**src/rtl/mawg_cfg_pkg.sv**
```systemverilog
// Shared config-path definitions: frame geometry, command codes and the
// serializer state encoding used by the UART frame transmitter.
package mawg_cfg_pkg;

  localparam int FRAME_BYTES = 5;
  localparam int FRAME_W     = FRAME_BYTES * 8;

  localparam logic [7:0] CMD_OUT         = 8'd0;
  localparam logic [7:0] CMD_WAVE        = 8'd1;
  localparam logic [7:0] CMD_CTRL        = 8'd2;
  localparam logic [7:0] CMD_CHIRP_REV   = 8'd3;
  localparam logic [7:0] CMD_CHIRP_DELAY = 8'd4;
  localparam logic [7:0] CMD_CHIRP_MIN   = 8'd5;
  localparam logic [7:0] CMD_CHIRP_MAX   = 8'd6;
  localparam logic [7:0] CMD_CHIRP_DIV   = 8'd7;
  localparam logic [7:0] CMD_CHIRP_INC   = 8'd8;
  localparam logic [7:0] CMD_PULSE_DUTY  = 8'd9;
  localparam logic [7:0] CMD_FM_CTR      = 8'd10;
  localparam logic [7:0] CMD_FM_DEV      = 8'd11;
  localparam logic [7:0] CMD_FM_DEMOD    = 8'd12;
  localparam logic [7:0] CMD_CLEAR_ALL   = 8'd15;

  typedef enum logic [2:0] {
    TX_IDLE  = 3'd0,
    TX_START = 3'd1,
    TX_DATA  = 3'd2,
    TX_STOP  = 3'd3,
    TX_GAP   = 3'd4
  } tx_state_e;

  typedef enum logic [0:0] {
    FR_IDLE = 1'b0,
    FR_BUSY = 1'b1
  } frame_state_e;

  // Rotation keeps every latched bit live; the byte after the current one sits in [31:24].
  function automatic logic [FRAME_W-1:0] frame_rotate(input logic [FRAME_W-1:0] frame);
    return {frame[FRAME_W-9:0], frame[FRAME_W-1:FRAME_W-8]};
  endfunction

endpackage

```
**src/rtl/uart_frame_tx_if.sv**
```systemverilog
// Host-side request/completion handshake of the UART frame transmitter.
interface uart_frame_tx_if;

  logic        start;
  logic [7:0]  cmd;
  logic [31:0] payload;
  logic        ready;
  logic        done;

  modport master (
    output start,
    output cmd,
    output payload,
    input  ready,
    input  done
  );

  modport slave (
    input  start,
    input  cmd,
    input  payload,
    output ready,
    output done
  );

endinterface

```
**src/rtl/uart_tx_byte.sv**
```systemverilog
// Serializes one byte as start, 8 data bits LSB first, stop and GAP_BITS idle
// periods; byte_done marks the last cycle so the next byte can follow seamlessly.
module uart_tx_byte
  import mawg_cfg_pkg::*;
#(
  parameter int CLKS_PER_BIT = 8,
  parameter int GAP_BITS     = 1
) (
  input  logic       clk,
  input  logic       rst,
  input  logic       byte_start,
  input  logic [7:0] byte_data,
  output logic       byte_done,
  output logic       tx
);

  localparam logic [15:0] BAUD_LAST = 16'(CLKS_PER_BIT - 32'sd1);
  localparam logic [3:0]  GAP_LAST  = (GAP_BITS > 32'sd0) ? 4'(GAP_BITS - 32'sd1) : 4'd0;

  tx_state_e   state_r, state_s;
  logic [15:0] baud_r, baud_s;
  logic [2:0]  bit_r, bit_s;
  logic [3:0]  gap_r, gap_s;
  logic [7:0]  data_r, data_s;
  logic        tx_r, tx_s;
  logic        baud_end_s;
  logic        byte_end_s;

  assign baud_end_s = (baud_r == BAUD_LAST);
  assign byte_done  = byte_end_s;
  assign tx         = tx_r;

  // Next-state, counter and line-level decode for the byte serializer.
  always_comb begin
    state_s    = state_r;
    baud_s     = 16'd0;
    bit_s      = bit_r;
    gap_s      = gap_r;
    data_s     = data_r;
    tx_s       = tx_r;
    byte_end_s = 1'b0;

    if ((state_r != TX_IDLE) && !baud_end_s) begin
      baud_s = baud_r + 16'd1;
    end else begin
      baud_s = 16'd0;
    end

    case (state_r)
      TX_IDLE: begin
        tx_s = 1'b1;
      end
      TX_START: begin
        if (baud_end_s) begin
          state_s = TX_DATA;
          bit_s   = 3'd0;
          tx_s    = data_r[0];
        end else begin
          tx_s = 1'b0;
        end
      end
      TX_DATA: begin
        if (baud_end_s) begin
          if (bit_r == 3'd7) begin
            state_s = TX_STOP;
            tx_s    = 1'b1;
          end else begin
            bit_s  = bit_r + 3'd1;
            data_s = {1'b0, data_r[7:1]};
            tx_s   = data_r[1];
          end
        end else begin
          tx_s = tx_r;
        end
      end
      TX_STOP: begin
        if (baud_end_s) begin
          if (GAP_BITS == 32'sd0) begin
            byte_end_s = 1'b1;
          end else begin
            state_s = TX_GAP;
            gap_s   = 4'd0;
          end
        end else begin
          tx_s = 1'b1;
        end
      end
      TX_GAP: begin
        if (baud_end_s) begin
          if (gap_r == GAP_LAST) begin
            byte_end_s = 1'b1;
          end else begin
            gap_s = gap_r + 4'd1;
          end
        end else begin
          tx_s = 1'b1;
        end
      end
      default: begin
        state_s = TX_IDLE;
        tx_s    = 1'b1;
      end
    endcase

    // A new byte may load from idle or directly on the last cycle of the previous one.
    if (byte_start && ((state_r == TX_IDLE) || byte_end_s)) begin
      state_s = TX_START;
      baud_s  = 16'd0;
      bit_s   = 3'd0;
      gap_s   = 4'd0;
      data_s  = byte_data;
      tx_s    = 1'b0;
    end else if (byte_end_s) begin
      state_s = TX_IDLE;
      baud_s  = 16'd0;
      tx_s    = 1'b1;
    end else begin
      state_s = state_s;
    end
  end

  // Serializer state, counters and registered line output.
  always_ff @(posedge clk or negedge rst) begin
    if (!rst) begin
      state_r <= TX_IDLE;
      baud_r  <= 16'd0;
      bit_r   <= 3'd0;
      gap_r   <= 4'd0;
      data_r  <= 8'd0;
      tx_r    <= 1'b1;
    end else begin
      state_r <= state_s;
      baud_r  <= baud_s;
      bit_r   <= bit_s;
      gap_r   <= gap_s;
      data_r  <= data_s;
      tx_r    <= tx_s;
    end
  end

endmodule

```
**src/rtl/uart_frame_tx.sv**
```systemverilog
// Sends a 5-byte config frame (cmd, then payload MSB first) over UART and
// reports frame-level ready/done to the host.
module uart_frame_tx
  import mawg_cfg_pkg::*;
#(
  parameter int CLKS_PER_BIT = 8,
  parameter int GAP_BITS     = 1
) (
  input  logic           clk,
  input  logic           rst,
  uart_frame_tx_if.slave bus,
  output logic           TX
);

  localparam logic [2:0] LAST_BYTE = 3'(FRAME_BYTES - 32'sd1);

  frame_state_e       state_r, state_s;
  logic [FRAME_W-1:0] shift_r, shift_s;
  logic [2:0]         idx_r, idx_s;
  logic               ready_r, ready_s;
  logic               done_r, done_s;
  logic               byte_start_s;
  logic [7:0]         byte_data_s;
  logic               byte_done_s;

  assign bus.ready = ready_r;
  assign bus.done  = done_r;

  // Frame sequencing: accept, feed bytes in order, flag completion after the last one.
  always_comb begin
    state_s      = state_r;
    shift_s      = shift_r;
    idx_s        = idx_r;
    byte_start_s = 1'b0;
    byte_data_s  = 8'h00;
    done_s       = 1'b0;

    case (state_r)
      FR_IDLE: begin
        if (bus.start && ready_r) begin
          state_s      = FR_BUSY;
          shift_s      = {bus.cmd, bus.payload};
          idx_s        = 3'd0;
          byte_start_s = 1'b1;
          byte_data_s  = bus.cmd;
        end else begin
          idx_s = 3'd0;
        end
      end
      FR_BUSY: begin
        if (byte_done_s) begin
          if (idx_r == LAST_BYTE) begin
            state_s = FR_IDLE;
            done_s  = 1'b1;
          end else begin
            idx_s        = idx_r + 3'd1;
            byte_start_s = 1'b1;
            byte_data_s  = shift_r[31:24];
            shift_s      = frame_rotate(shift_r);
          end
        end else begin
          shift_s = shift_r;
        end
      end
      default: begin
        state_s = FR_IDLE;
      end
    endcase

    ready_s = (state_s == FR_IDLE);
  end

  // Frame state, latched data and registered host outputs.
  always_ff @(posedge clk or negedge rst) begin
    if (!rst) begin
      state_r <= FR_IDLE;
      shift_r <= {FRAME_W{1'b0}};
      idx_r   <= 3'd0;
      ready_r <= 1'b1;
      done_r  <= 1'b0;
    end else begin
      state_r <= state_s;
      shift_r <= shift_s;
      idx_r   <= idx_s;
      ready_r <= ready_s;
      done_r  <= done_s;
    end
  end

  uart_tx_byte #(
    .CLKS_PER_BIT (CLKS_PER_BIT),
    .GAP_BITS     (GAP_BITS)
  ) u_byte (
    .clk        (clk),
    .rst        (rst),
    .byte_start (byte_start_s),
    .byte_data  (byte_data_s),
    .byte_done  (byte_done_s),
    .tx         (TX)
  );

endmodule

```
**src/flat_wrapper.sv**
```systemverilog
// flat-port wrapper written by rule: the top's interface ports become plain ports
module uart_frame_tx_flat import mawg_cfg_pkg::*;
#(
  parameter int CLKS_PER_BIT = 8,
  parameter int GAP_BITS     = 1
)
  (clk, rst, TX, bus_start, bus_cmd, bus_payload, bus_ready, bus_done);
  uart_frame_tx_if bus_i ();
  input  logic clk;
  input  logic rst;
  output logic TX;
  input wire logic [$bits(bus_i.start)-1:0] bus_start;
  input wire logic [$bits(bus_i.cmd)-1:0] bus_cmd;
  input wire logic [$bits(bus_i.payload)-1:0] bus_payload;
  output wire logic [$bits(bus_i.ready)-1:0] bus_ready;
  output wire logic [$bits(bus_i.done)-1:0] bus_done;
  assign bus_i.start = bus_start;
  assign bus_i.cmd = bus_cmd;
  assign bus_i.payload = bus_payload;
  assign bus_ready = bus_i.ready;
  assign bus_done = bus_i.done;
  uart_frame_tx #(.CLKS_PER_BIT(CLKS_PER_BIT), .GAP_BITS(GAP_BITS)) u_core (.clk(clk), .rst(rst), .bus(bus_i), .TX(TX));
endmodule
```
**config.mk**
```make
export PLATFORM = asap7
export DESIGN_NAME = uart_frame_tx_flat
export DESIGN_NICKNAME = d
export VERILOG_FILES = /design/src/rtl/mawg_cfg_pkg.sv /design/src/rtl/uart_frame_tx_if.sv /design/src/rtl/uart_tx_byte.sv /design/src/rtl/uart_frame_tx.sv /design/src/flat_wrapper.sv
export SDC_FILE = /design/constraint.sdc
export NUM_CORES = 1
export LEC_CHECK = 0
export BUFFER_PORTS_ARGS = -buffer_cell BUFx2_ASAP7_75t_R
export CORE_UTILIZATION = 50
export CORNER = BC
export CTS_CLUSTER_SIZE = 12
export DETAILED_ROUTE_END_ITERATION = 10
export PLACE_DENSITY_LB_ADDON = 0.12
export SLEW_MARGIN = 0
export SYNTH_ARGS = -nofsm -noshare
export SYNTH_HDL_FRONTEND = slang
export SYNTH_SLANG_ARGS = --single-unit
```
**constraint.sdc**
```tcl
# times in ps, capacitances in fF
create_clock -name clk -period 725 [get_ports clk]
set_input_delay 72.5 -clock clk [delete_from_list [all_inputs] [get_ports clk]]
set_output_delay 72.5 -clock clk [all_outputs]
set_load 5 [all_outputs]
```
==> impl_metrics.ini, run 1 <==
[routing]
routed-via-count = 4453
ant_nets = 0
drt_wl_total_um = 1170
wl_per_cell_um = 1.87
dr.pass1.iters = 3
route.detailed.drc = 0
drtIter0Drc = 90
via_per_inst = 7.14

[synthesis]
syn_area_per_cell_sq_um = 0.150
synth_commonest_cells = DFFASRHQNx1 (81), NAND2x1 (61), AOI21x1 (43)
synth_xor_area_frac = 0.0101
synth_top_cell_area_share = 0.481
postSynth.asyncResetShare = 1.00
synth-compound-area-share = 0.238
synth_seq_cells = 81
synth_most_common_cell = DFFASRHQNx1
synth_area_leader_cell = DFFASRHQNx1
yosys-top-cells-area = DFFASRHQNx1 (48%), NAND2x1 (8.4%), AOI21x1 (7.9%)
syn_inst = 425
synthSimpleGateAreaFrac = 0.218
yosysSeqAreaShare = 0.481
synthFlopType = DFFASRHQNx1
yosysWarnings = 1
yosys.area_share.adder = 0
synth_comb_area_leader = compound AO/OA/AOI/OAI gates
synth_area_sq_um = 63.8
synth_cell_types = 31

[die]
die_area_sq_um = 177
die_w_um = 13.3
core_sq_um = 124
start_util = 0.513
die_h_um = 13.3
row_count = 41
pin_count = 46

[critical_path]
reg2reg_depth = 6
cp.depth = 6
worstPathMaxFanout = 42
cp_num_buf_inv = 1
cp.required_ps = 759
arrival_ps = 341
start_kind = flop
slowest_delay_ps = 58
path_delay_family = simple AND/OR/NAND/NOR gates
end_kind = flop
cp_slowest_cell = DFFASRHQNx1
crit_chain = INVx1 -> AND4x2 -> AND5x1 -> OR2x2 -> OA211x2 -> AO21x1
crit_type = reg2reg

[cells_and_area]
nFillCells = 681
final_core_util = 0.587
insertedDiodeCount = 0
nNetsFinal = 580
syn2layout_area_growth_pct = 14.4
drive_above_1_share = 0.275

[power_and_ir_drop]
vdd_drop_max_mv = 1.93
combPwrFrac = 0.054
powerDensity_nw_per_um2 = 3460
p_int_w = 0.000184
p_sw_frac = 0.270
pwr-share-seq = 0.482
p_leak_nw = 41.4
p_clk_frac = 0.463
p_sw_w = 0.0000682

[outcome]
outcome = complete, no violations

[timing]
min_period_ps = 307
tns_ps = 0
slew_violations = 0
maxSlewHeadroom = 0.316
rsz0062_at_grt = no
worst_pin_slew_ps = 219
fmax_ghz = 3.25
hold_violations = 0
setup_viol_count_final = 0
finalClockSkew_ps = 3.50
fin_ws_ps = 418
timing.hold.ws_ps = 35.3
post-route-period-util = 0.424

[global_routing]
grt_use_total = 0.0850
grt_overflow = 0
grt_pass1_wl_um = 1970
grt_pass1_vias = 4103
grt_max_degree = 74

[placement]
port_buffers = 45
hpwl_um = 836
routabilityCongestion = 0.536
dp_worst_setup_slack_ps = 431

[cts]
clkSlewWorstSetupHoldPaths_ps = 20
cts_tree = built
cts_buffer_depth = 2
root_buffer = BUFx4
cts_setup_buffers = 0
cts_sinks = 81
ctsResizeCount = 0
cts_buffers = 9
cts_hold_buf = 0
h-tree-depth = 3
clkLatencyLatePin_ps = 48

[worst_hold_path]
hp-class = in2async

[run]
drv_cap = 0
## power by group through the flow
stage	sequential, W	clock, W	combinational (W)
floorplan	0.000126	0	0.00000386
global placement	0.000126	0	0.0000136
detailed placement	0.000126	0	0.0000136
CTS	0.000122	0.000118	0.0000136
global route	0.000122	0.000125	0.0000147
finish	0.000122	0.000117	0.0000137
## layer usage
| layer | track usage | wire, um | up-vias |
|---|---|---|---|
| M1 | - | - | 1643 |
| M7 | 0 | 0 | - |
| M4 | 0.0242 | 94 | 43 |
| M5 | 0.0336 | 41 | 0 |
| M3 | 0.149 | 541 | 219 |
| M2 | 0.218 | 490 | 2548 |
| M6 | 0 | 0 | 0 |
## kinds of logic (layout without fill, tap and decap cells)
kind of cell              count (synthesis)  count (layout)
AOI/OAI and AO/OA                       132             132
xor gates and xnor gates                  4               4
buffers and inverters                    54              91
DFF                                      81              81
other                                     1              81
and+or+nand+nor                         153             153
## per-stage QoR
stage                     area [sq um]  cells  power (W)
after global routing              73.0    624   0.000261
final                             73.0    624   0.000253
after CTS                         73.0    624   0.000254
after detailed placement          71.1    608   0.000139
after floorplan                   67.3    505   0.000129
after global placement            71.1    608   0.000139
## final timing paths
check	start	endpoint	slack, ps
min	rst	u_core.shift_r[21]	35
min in group clk	bus_cmd[3]	u_core.shift_r[35]	38
min reg2reg	u_core.shift_r[35]	u_core.shift_r[35]	39
max	u_core.u_byte.state_r[2]	u_core.shift_r[8]	418
max reg2reg	u_core.u_byte.state_r[2]	u_core.shift_r[8]	418
max in group asynchronous	rst	u_core.bus.ready	556
## layout by cell type (no fill, tap or decap), types with 6 or more instances in the layout
| master | instances |
|---|---|
| DFFASRHQNx1 | 81 |
| TIEHIx1 | 81 |
| NAND2x1 | 61 |
| BUFx2 | 46 |
| AOI21x1 | 43 |
| OA211x2 | 42 |
| INVx1 | 27 |
| AND3x1 | 25 |
| AND2x2 | 16 |
| AO21x1 | 14 |
| NOR2x1 | 11 |
| OA21x2 | 11 |
| OR3x1 | 10 |
| OR2x2 | 9 |
| BUFx4 | 9 |
| AND4x1 | 8 |
| OAI21x1 | 7 |
| AO221x1 | 6 |
## layout make-up
class	count	area [sq um]	area share
Clock buffer	13	1.63	0.0224
Inverter	27	1.18	0.0162
Clock inverter	3	0.248	0.00339
Timing Repair Buffer	48	3.54	0.0485
Tap cell	82	2.39	0.0327
Multi-Input combinational cell	289	29.8	0.408
Sequential cell	81	30.7	0.421
Tie cell	81	3.54	0.0485
## registers in the layout, indices dropped and copies added, names as in the netlist, 3 cells and up
| signal | count |
|---|---|
| u_core.idx_r | 3 |
| u_core.shift_r | 40 |
| u_core.u_byte.baud_r | 16 |
| u_core.u_byte.bit_r | 3 |
| u_core.u_byte.data_r | 8 |
| u_core.u_byte.gap_r | 4 |
| u_core.u_byte.state_r | 3 |
(Power assumes the default switching activity.)
==> run 2, diff against run 1 <==
==> constraint.sdc (replaced) <==
# times in ps, capacitances in fF
create_clock -name clk -period 270 [get_ports clk]
set_input_delay 27 -clock clk [delete_from_list [all_inputs] [get_ports clk]]
set_output_delay 27 -clock clk [all_outputs]
set_load 5 [all_outputs]
==> run 2 against run 1 <==
  * Via count is 0.72% higher
  * Maximum frequency up 19%
  * Die area unchanged
  * Largest power group unchanged
  * Non-clock buffer count increased by 21
  * Count of clock-buffer cells in the layout grew 2
  * Setup slack got worse by 410 ps
  * Utilization is 1.6 points higher
==> impl_metrics.ini, run 2 (synthesis gave the netlist of run 1 again) <==
[global_routing]
grt_use_total = 0.0856
grt_pass1_vias = 4148
grt_max_degree = 76
grt_overflow = 0
grt_pass1_wl_um = 1980

[routing]
wl_per_cell_um = 1.82
drt_wl_total_um = 1170
route.detailed.drc = 0
dr.pass1.iters = 4
drtIter0Drc = 159
via_per_inst = 6.95
routed-via-count = 4485
ant_nets = 0

[cts]
cts_buffers = 9
cts_tree = built
cts_sinks = 81
cts_buffer_depth = 2
clkLatencyLatePin_ps = 48
root_buffer = BUFx4
cts_setup_buffers = 0
h-tree-depth = 3
clkSlewWorstSetupHoldPaths_ps = 19

[die]
die_area_sq_um = 177
die_w_um = 13.3
core_sq_um = 124
start_util = 0.513
row_count = 41
die_h_um = 13.3
pin_count = 46

[cells_and_area]
nNetsFinal = 601
insertedDiodeCount = 0
nFillCells = 664
multi_input_area_sq_um = 29.8
top_regs = u_core.shift_r x40, u_core.u_byte.baud_r x16, u_core.u_byte.data_r x8
syn2layout_area_growth_pct = 17.5
largest_register_ffs = 40
mostFrequentLayoutCells = DFFASRHQNx1 (81), TIEHIx1 (81), NAND2x1 (61), BUFx2 (51), AOI21x1 (43)
drive_above_1_share = 0.302
seq_area_sq_um = 30.7
regMostFlops = u_core.shift_r

[critical_path]
crit_type = reg2reg
cp.required_ps = 304
reg2reg_from = u_core.u_byte.baud_r[3]
start_kind = flop
cp_num_buf_inv = 2
worstSetupEndpoint = u_core.shift_r[23]
crit_top_cell = AND4x1
reg2reg_depth = 7
worstSetupStartpoint = u_core.u_byte.baud_r[3]
r2r-end = u_core.shift_r[23]
path_delay_family = simple AND/OR/NAND/NOR gates
crit_chain = AND4x1 -> AND4x1 -> AND5x1 -> BUFx3 -> NOR2x1 -> BUFx6f -> AOI21x1
cp.depth = 7
arrival_ps = 293
end_kind = flop
worstPathMaxFanout = 38
slowest_delay_ps = 51
cp_slowest_cell = DFFASRHQNx1
r2r_setup_slack_ps = 11

[timing]
tns_ps = 0
worst_pin_slew_ps = 119
finalClockSkew_ps = 3.12
maxSlewHeadroom = 0.628
setup_viol_count_final = 0
rsz0062_at_grt = no
min_period_ps = 259
post-route-period-util = 0.961
slew_violations = 0
fmax_ghz = 3.86
hold_violations = 0

[placement]
routabilityCongestion = 0.537
port_buffers = 45
hpwl_um = 862

[power_and_ir_drop]
vdd_drop_max_mv = 4.50
p_total_w = 0.000679
powerDensity_nw_per_um2 = 9060
p_leak_nw = 44.0

[worst_hold_path]
hp-class = in2reg

[outcome]
outcome = complete, no violations

[run]
drv_cap = 0
## run 2: cell count changes in the layout (fill, tap and decap cells not counted), sizes merged
cell / previous run / this run
BUF: 61 / 84
INV: 30 / 28
## run 2: power by group
group / leakage, nW / switching (W) / total, W / internal (W)
Sequential: 9.55 / 0 / 0.000327 / 0.000327
Combinational: 33.0 / 0.0000263 / 0.0000387 / 0.0000124
Clock: 1.47 / 0.000151 / 0.000313 / 0.000162
## run 2: how the worst min path moves through the flow
stage                             startpoint  slack (ps)                 end  cells past startpoint
after floorplan                          rst           1    u_core.bus.ready                      0
after global placement    u_core.shift_r[11]          38  u_core.shift_r[11]                      1
after detailed placement  u_core.shift_r[12]          39  u_core.shift_r[12]                      1
after CTS                    bus_payload[15]           1  u_core.shift_r[15]                      4
after global routing         bus_payload[18]         0.3  u_core.shift_r[18]                      4
final                        bus_payload[14]           3  u_core.shift_r[14]                      4
## run 2: metrics by stage
step	cells	utilization	worst slack (ps)	hold slack, ps	cell area (sq um)
floorplan	505	-	6.58	1.21	67.3
global placement	626	0.586	24.3	38.0	72.9
detailed placement	626	0.586	20.0	38.7	72.9
CTS	645	0.603	16.9	1.46	75.0
global route	645	0.603	6.15	0.302	75.0
finish	645	0.603	10.6	3.39	75.0
## run 2: final cells by class
class | count | share of cell area
clock buffer | 15 | 0.0237
clock inverter | 1 | 0.000973
inverter | 27 | 0.0158
multi-input combinational | 289 | 0.397
sequential | 81 | 0.410
tap | 82 | 0.0319
tie | 81 | 0.0473
timing repair buffer | 69 | 0.0735
## run 2: worst reg2reg max path, stage delays in order (launching register included)
cell	delay (ps)
DFFASRHQNx1	51
AND4x1	29
AND4x1	26
AND5x1	38
BUFx3	23
NOR2x1	11
BUFx6f	24
AOI21x1	44
## run 2: metal layers
metal / track usage / wire length [um]
M6: 0 / 0
M2: 0.216 / 482
M3: 0.153 / 544
M4: 0.0255 / 105
M5: 0.0320 / 41
M7: 0 / 0
## run 2: timing repair
action	4_1_cts	5_1_grt
resized for setup	0	0
hold buffers	3	0
hold endpoints to repair	20	0
==> run 3, diff against run 2 <==
--- a/config.mk
+++ b/config.mk
@@ -14,4 +14,6 @@
 export SLEW_MARGIN = 0
 export SYNTH_ARGS = -nofsm -noshare
 export SYNTH_HDL_FRONTEND = slang
+export SYNTH_HIERARCHICAL = 1
+export SYNTH_MINIMUM_KEEP_SIZE = 0
 export SYNTH_SLANG_ARGS = --single-unit
==> run 3 against run 2 <==
  * The run now ends with setup timing unresolved
  * Utilization increased by 0.80 points
  * Sequential power is 20% lower
  * Die area grew 9.1%
  * Final area rose by 12%
  * Global-route usage up 1.0 points
  * Register-to-register slack got worse by 23 ps
  * Area after synthesis up 11%
  * Critical path type unchanged
==> impl_metrics.ini, run 3 <==
[synthesis]
syn_inst = 504
postSynth.asyncResetShare = 1.00
synthFlopType = DFFASRHQNx1
synth_cell_types = 37
synth_most_common_cell = DFFASRHQNx1
yosysWarnings = 34
synth_commonest_cells = DFFASRHQNx1 (81), INVx1 (54), BUFx2 (33)
syn_area_per_cell_sq_um = 0.140
synth_area_sq_um = 70.7
yosysSeqAreaShare = 0.435
synth_area_leader_cell = DFFASRHQNx1
yosys-top-cells-area = DFFASRHQNx1 (43%), AO32x1 (5.1%), OA211x2 (5.0%)
synth_top_cell_area_share = 0.435
synth_seq_cells = 81

[timing]
finalClockSkew_ps = 3.20
worst_pin_slew_ps = 143
post-route-period-util = 1.05
hold_violations = 0
slew_violations = 0
rsz0062_at_grt = yes
maxSlewHeadroom = 0.553
fmax_ghz = 3.54
fin_ws_ps = -12.6
tns_ps = -101
setup_viol_count_final = 17
min_period_ps = 283

[cts]
clkSlewWorstSetupHoldPaths_ps = 20
clkLatencyLatePin_ps = 48
root_buffer = BUFx4
cts_tree = built
cts_sinks = 81
cts_buffers = 9
h-tree-depth = 3
cts_buffer_depth = 2

[placement]
dp_cells = 719
hpwl_um = 1020
routabilityCongestion = 0.545
port_buffers = 45

[cells_and_area]
regMostFlops = u_core/shift_r
mostFrequentLayoutCells = DFFASRHQNx1 (81), TIEHIx1 (81), INVx1 (52), BUFx2 (50), BUFx3 (50)
multi_input_area_sq_um = 34.2
insertedDiodeCount = 0
nNetsFinal = 700
final_core_util = 0.611
largest_register_ffs = 40
drive_above_1_share = 0.359
syn2layout_area_growth_pct = 18.7
nFillCells = 763
top_regs = u_core/shift_r x40, u_core/u_byte/baud_r x16, u_core/u_byte/data_r x8
layoutNonFillerInstCount = 747
seq_area_sq_um = 30.7

[outcome]
outcome = finished with violations
failed_checks = setup timing

[power_and_ir_drop]
vdd_drop_max_mv = 2.92
p_sw_w = 0.000190
p_sw_frac = 0.304
powerDensity_nw_per_um2 = 7440
p_leak_nw = 50.6
p_clk_frac = 0.517
pwr-share-seq = 0.417
combPwrFrac = 0.065
p_int_w = 0.000434

[critical_path]
slowest_delay_ps = 45
cp_slowest_cell = DFFASRHQNx1
r2r_setup_slack_ps = -13
crit_top_cell = AOI21x1
arrival_ps = 317
r2r-end = u_core/u_byte/state_r[0]
reg2reg_depth = 13
end_kind = flop
start_kind = flop
crit_chain = AND4x2 -> AND3x1 -> AND4x1 -> INVx2 -> AOI21x1 -> AOI21x1 -> INVx3 -> AND3x1 -> AND5x2 -> AOI21x1 -> BUFx3 -> AND4x1 -> AOI21x1
crit_type = reg2reg
cp.required_ps = 304
worstPathMaxFanout = 5
reg2reg_from = u_core/u_byte/baud_r[15]

[routing]
via_per_inst = 7.25
route.detailed.drc = 0
routed-via-count = 5419
wl_per_cell_um = 1.98
dr.pass1.iters = 4
drt_wl_total_um = 1480
ant_nets = 0
drtIter0Drc = 232

[global_routing]
grt_pass1_vias = 4943
grt_pass1_wl_um = 2390
grt_max_degree = 47
grt_use_total = 0.0957
grt_overflow = 0

[die]
die_h_um = 13.9
row_count = 43
start_util = 0.515
die_w_um = 13.9
die_area_sq_um = 193
core_sq_um = 137
pin_count = 46

[worst_hold_path]
min_to = u_core/shift_r[12]
whs_path_depth = 3
hp-start = bus_payload[12]
hp-class = in2reg

[run]
drv_cap = 0
run 3: changes by cell type after synthesis, moves of 12 or more:
cell / delta
AOI21x1: -25
AO21x2: +19
NAND2x1: -31
OA21x2: +13
AO21x1: +15
AO32x1: +27
OA211x2: -12
BUFx2: +12
INVx1: +27
run 3: worst max path at each step:
stage	start	end	slack, ps	cells after the start
3_5_place_dp	u_core/u_byte/baud_r[12]	u_core/u_byte/state_r[0]	-21	13
4_1_cts	u_core/u_byte/baud_r[15]	u_core/u_byte/state_r[0]	-12	13
6_report	u_core/u_byte/baud_r[15]	u_core/u_byte/state_r[0]	-13	13
5_1_grt	u_core/u_byte/baud_r[12]	u_core/u_byte/state_r[0]	-24	13
3_3_place_gp	u_core/u_byte/baud_r[12]	u_core/u_byte/state_r[0]	-15	13
2_1_floorplan	u_core/u_byte/baud_r[8]	u_core/u_byte/data_r[4]	-76	16
run 3: power groups by stage:
stage	Clock (W)	Sequential [W]	Combinational (W)
detailed placement	0	0.000269	0.0000388
CTS	0.000324	0.000261	0.0000389
floorplan	0	0.000269	0.0000139
global route	0.000339	0.000260	0.0000436
finish	0.000323	0.000261	0.0000409
global placement	0	0.000269	0.0000385
run 3: final cells by class:
| type | count | area share |
|---|---|---|
| Clock inverter | 3 | 0.00296 |
| Tie cell | 81 | 0.0422 |
| Multi-Input combinational cell | 325 | 0.408 |
| Inverter | 56 | 0.0304 |
| Sequential cell | 81 | 0.366 |
| Timing Repair Buffer | 103 | 0.102 |
| Clock buffer | 12 | 0.0193 |
| Tap cell | 86 | 0.0299 |
run 3: kinds of logic (layout without fill, tap and decap cells):
kind of cell	after synthesis	after routing	share of synthesized area
other cells	2	81	0.00124
flops	81	81	0.435
compound gates	174	175	0.271
buf+inv	97	174	0.0852
xor+xnor	5	5	0.0113
simple gates	145	145	0.196
run 3: critical path: cells and delay by family (launching register included):
kind	cells	cell delay [ps]
buffers and inverters	3	35
and+or+nand+nor	6	138
DFF	1	45
AOI/OAI and AO/OA	4	48
run 3: repair_timing:
action	in CTS	in global routing
hold endpoints to repair	0	6
endpoints found under the setup margin	17	17
pin swaps	7	9
setup buffers	3	4
hold buffers	0	5
gates cloned	1	0
gates resized for setup	5	2
run 3: stage by stage:
step	instance area, sq um	total power [W]	hold WS, ps	setup slack (ps)
3_3_place_gp	80.6	0.000307	47.1	-15.3
5_1_grt	83.9	0.000643	0.153	-24.4
3_5_place_dp	80.6	0.000308	47.0	-21.4
6_report	83.9	0.000624	2.41	-12.6
2_1_floorplan	74.2	0.000283	1.21	-75.7
4_1_cts	83.1	0.000623	0.996	-12.2
run 3: metal layers:
| metal | track usage | vias up | wire length, um |
|---|---|---|---|
| M5 | 0.0265 | 0 | 34 |
| M4 | 0.0265 | 42 | 158 |
| M1 | - | 2019 | - |
| M7 | 0 | - | 0 |
| M2 | 0.238 | 3026 | 579 |
| M3 | 0.181 | 332 | 707 |
| M6 | 0 | 0 | 0 |
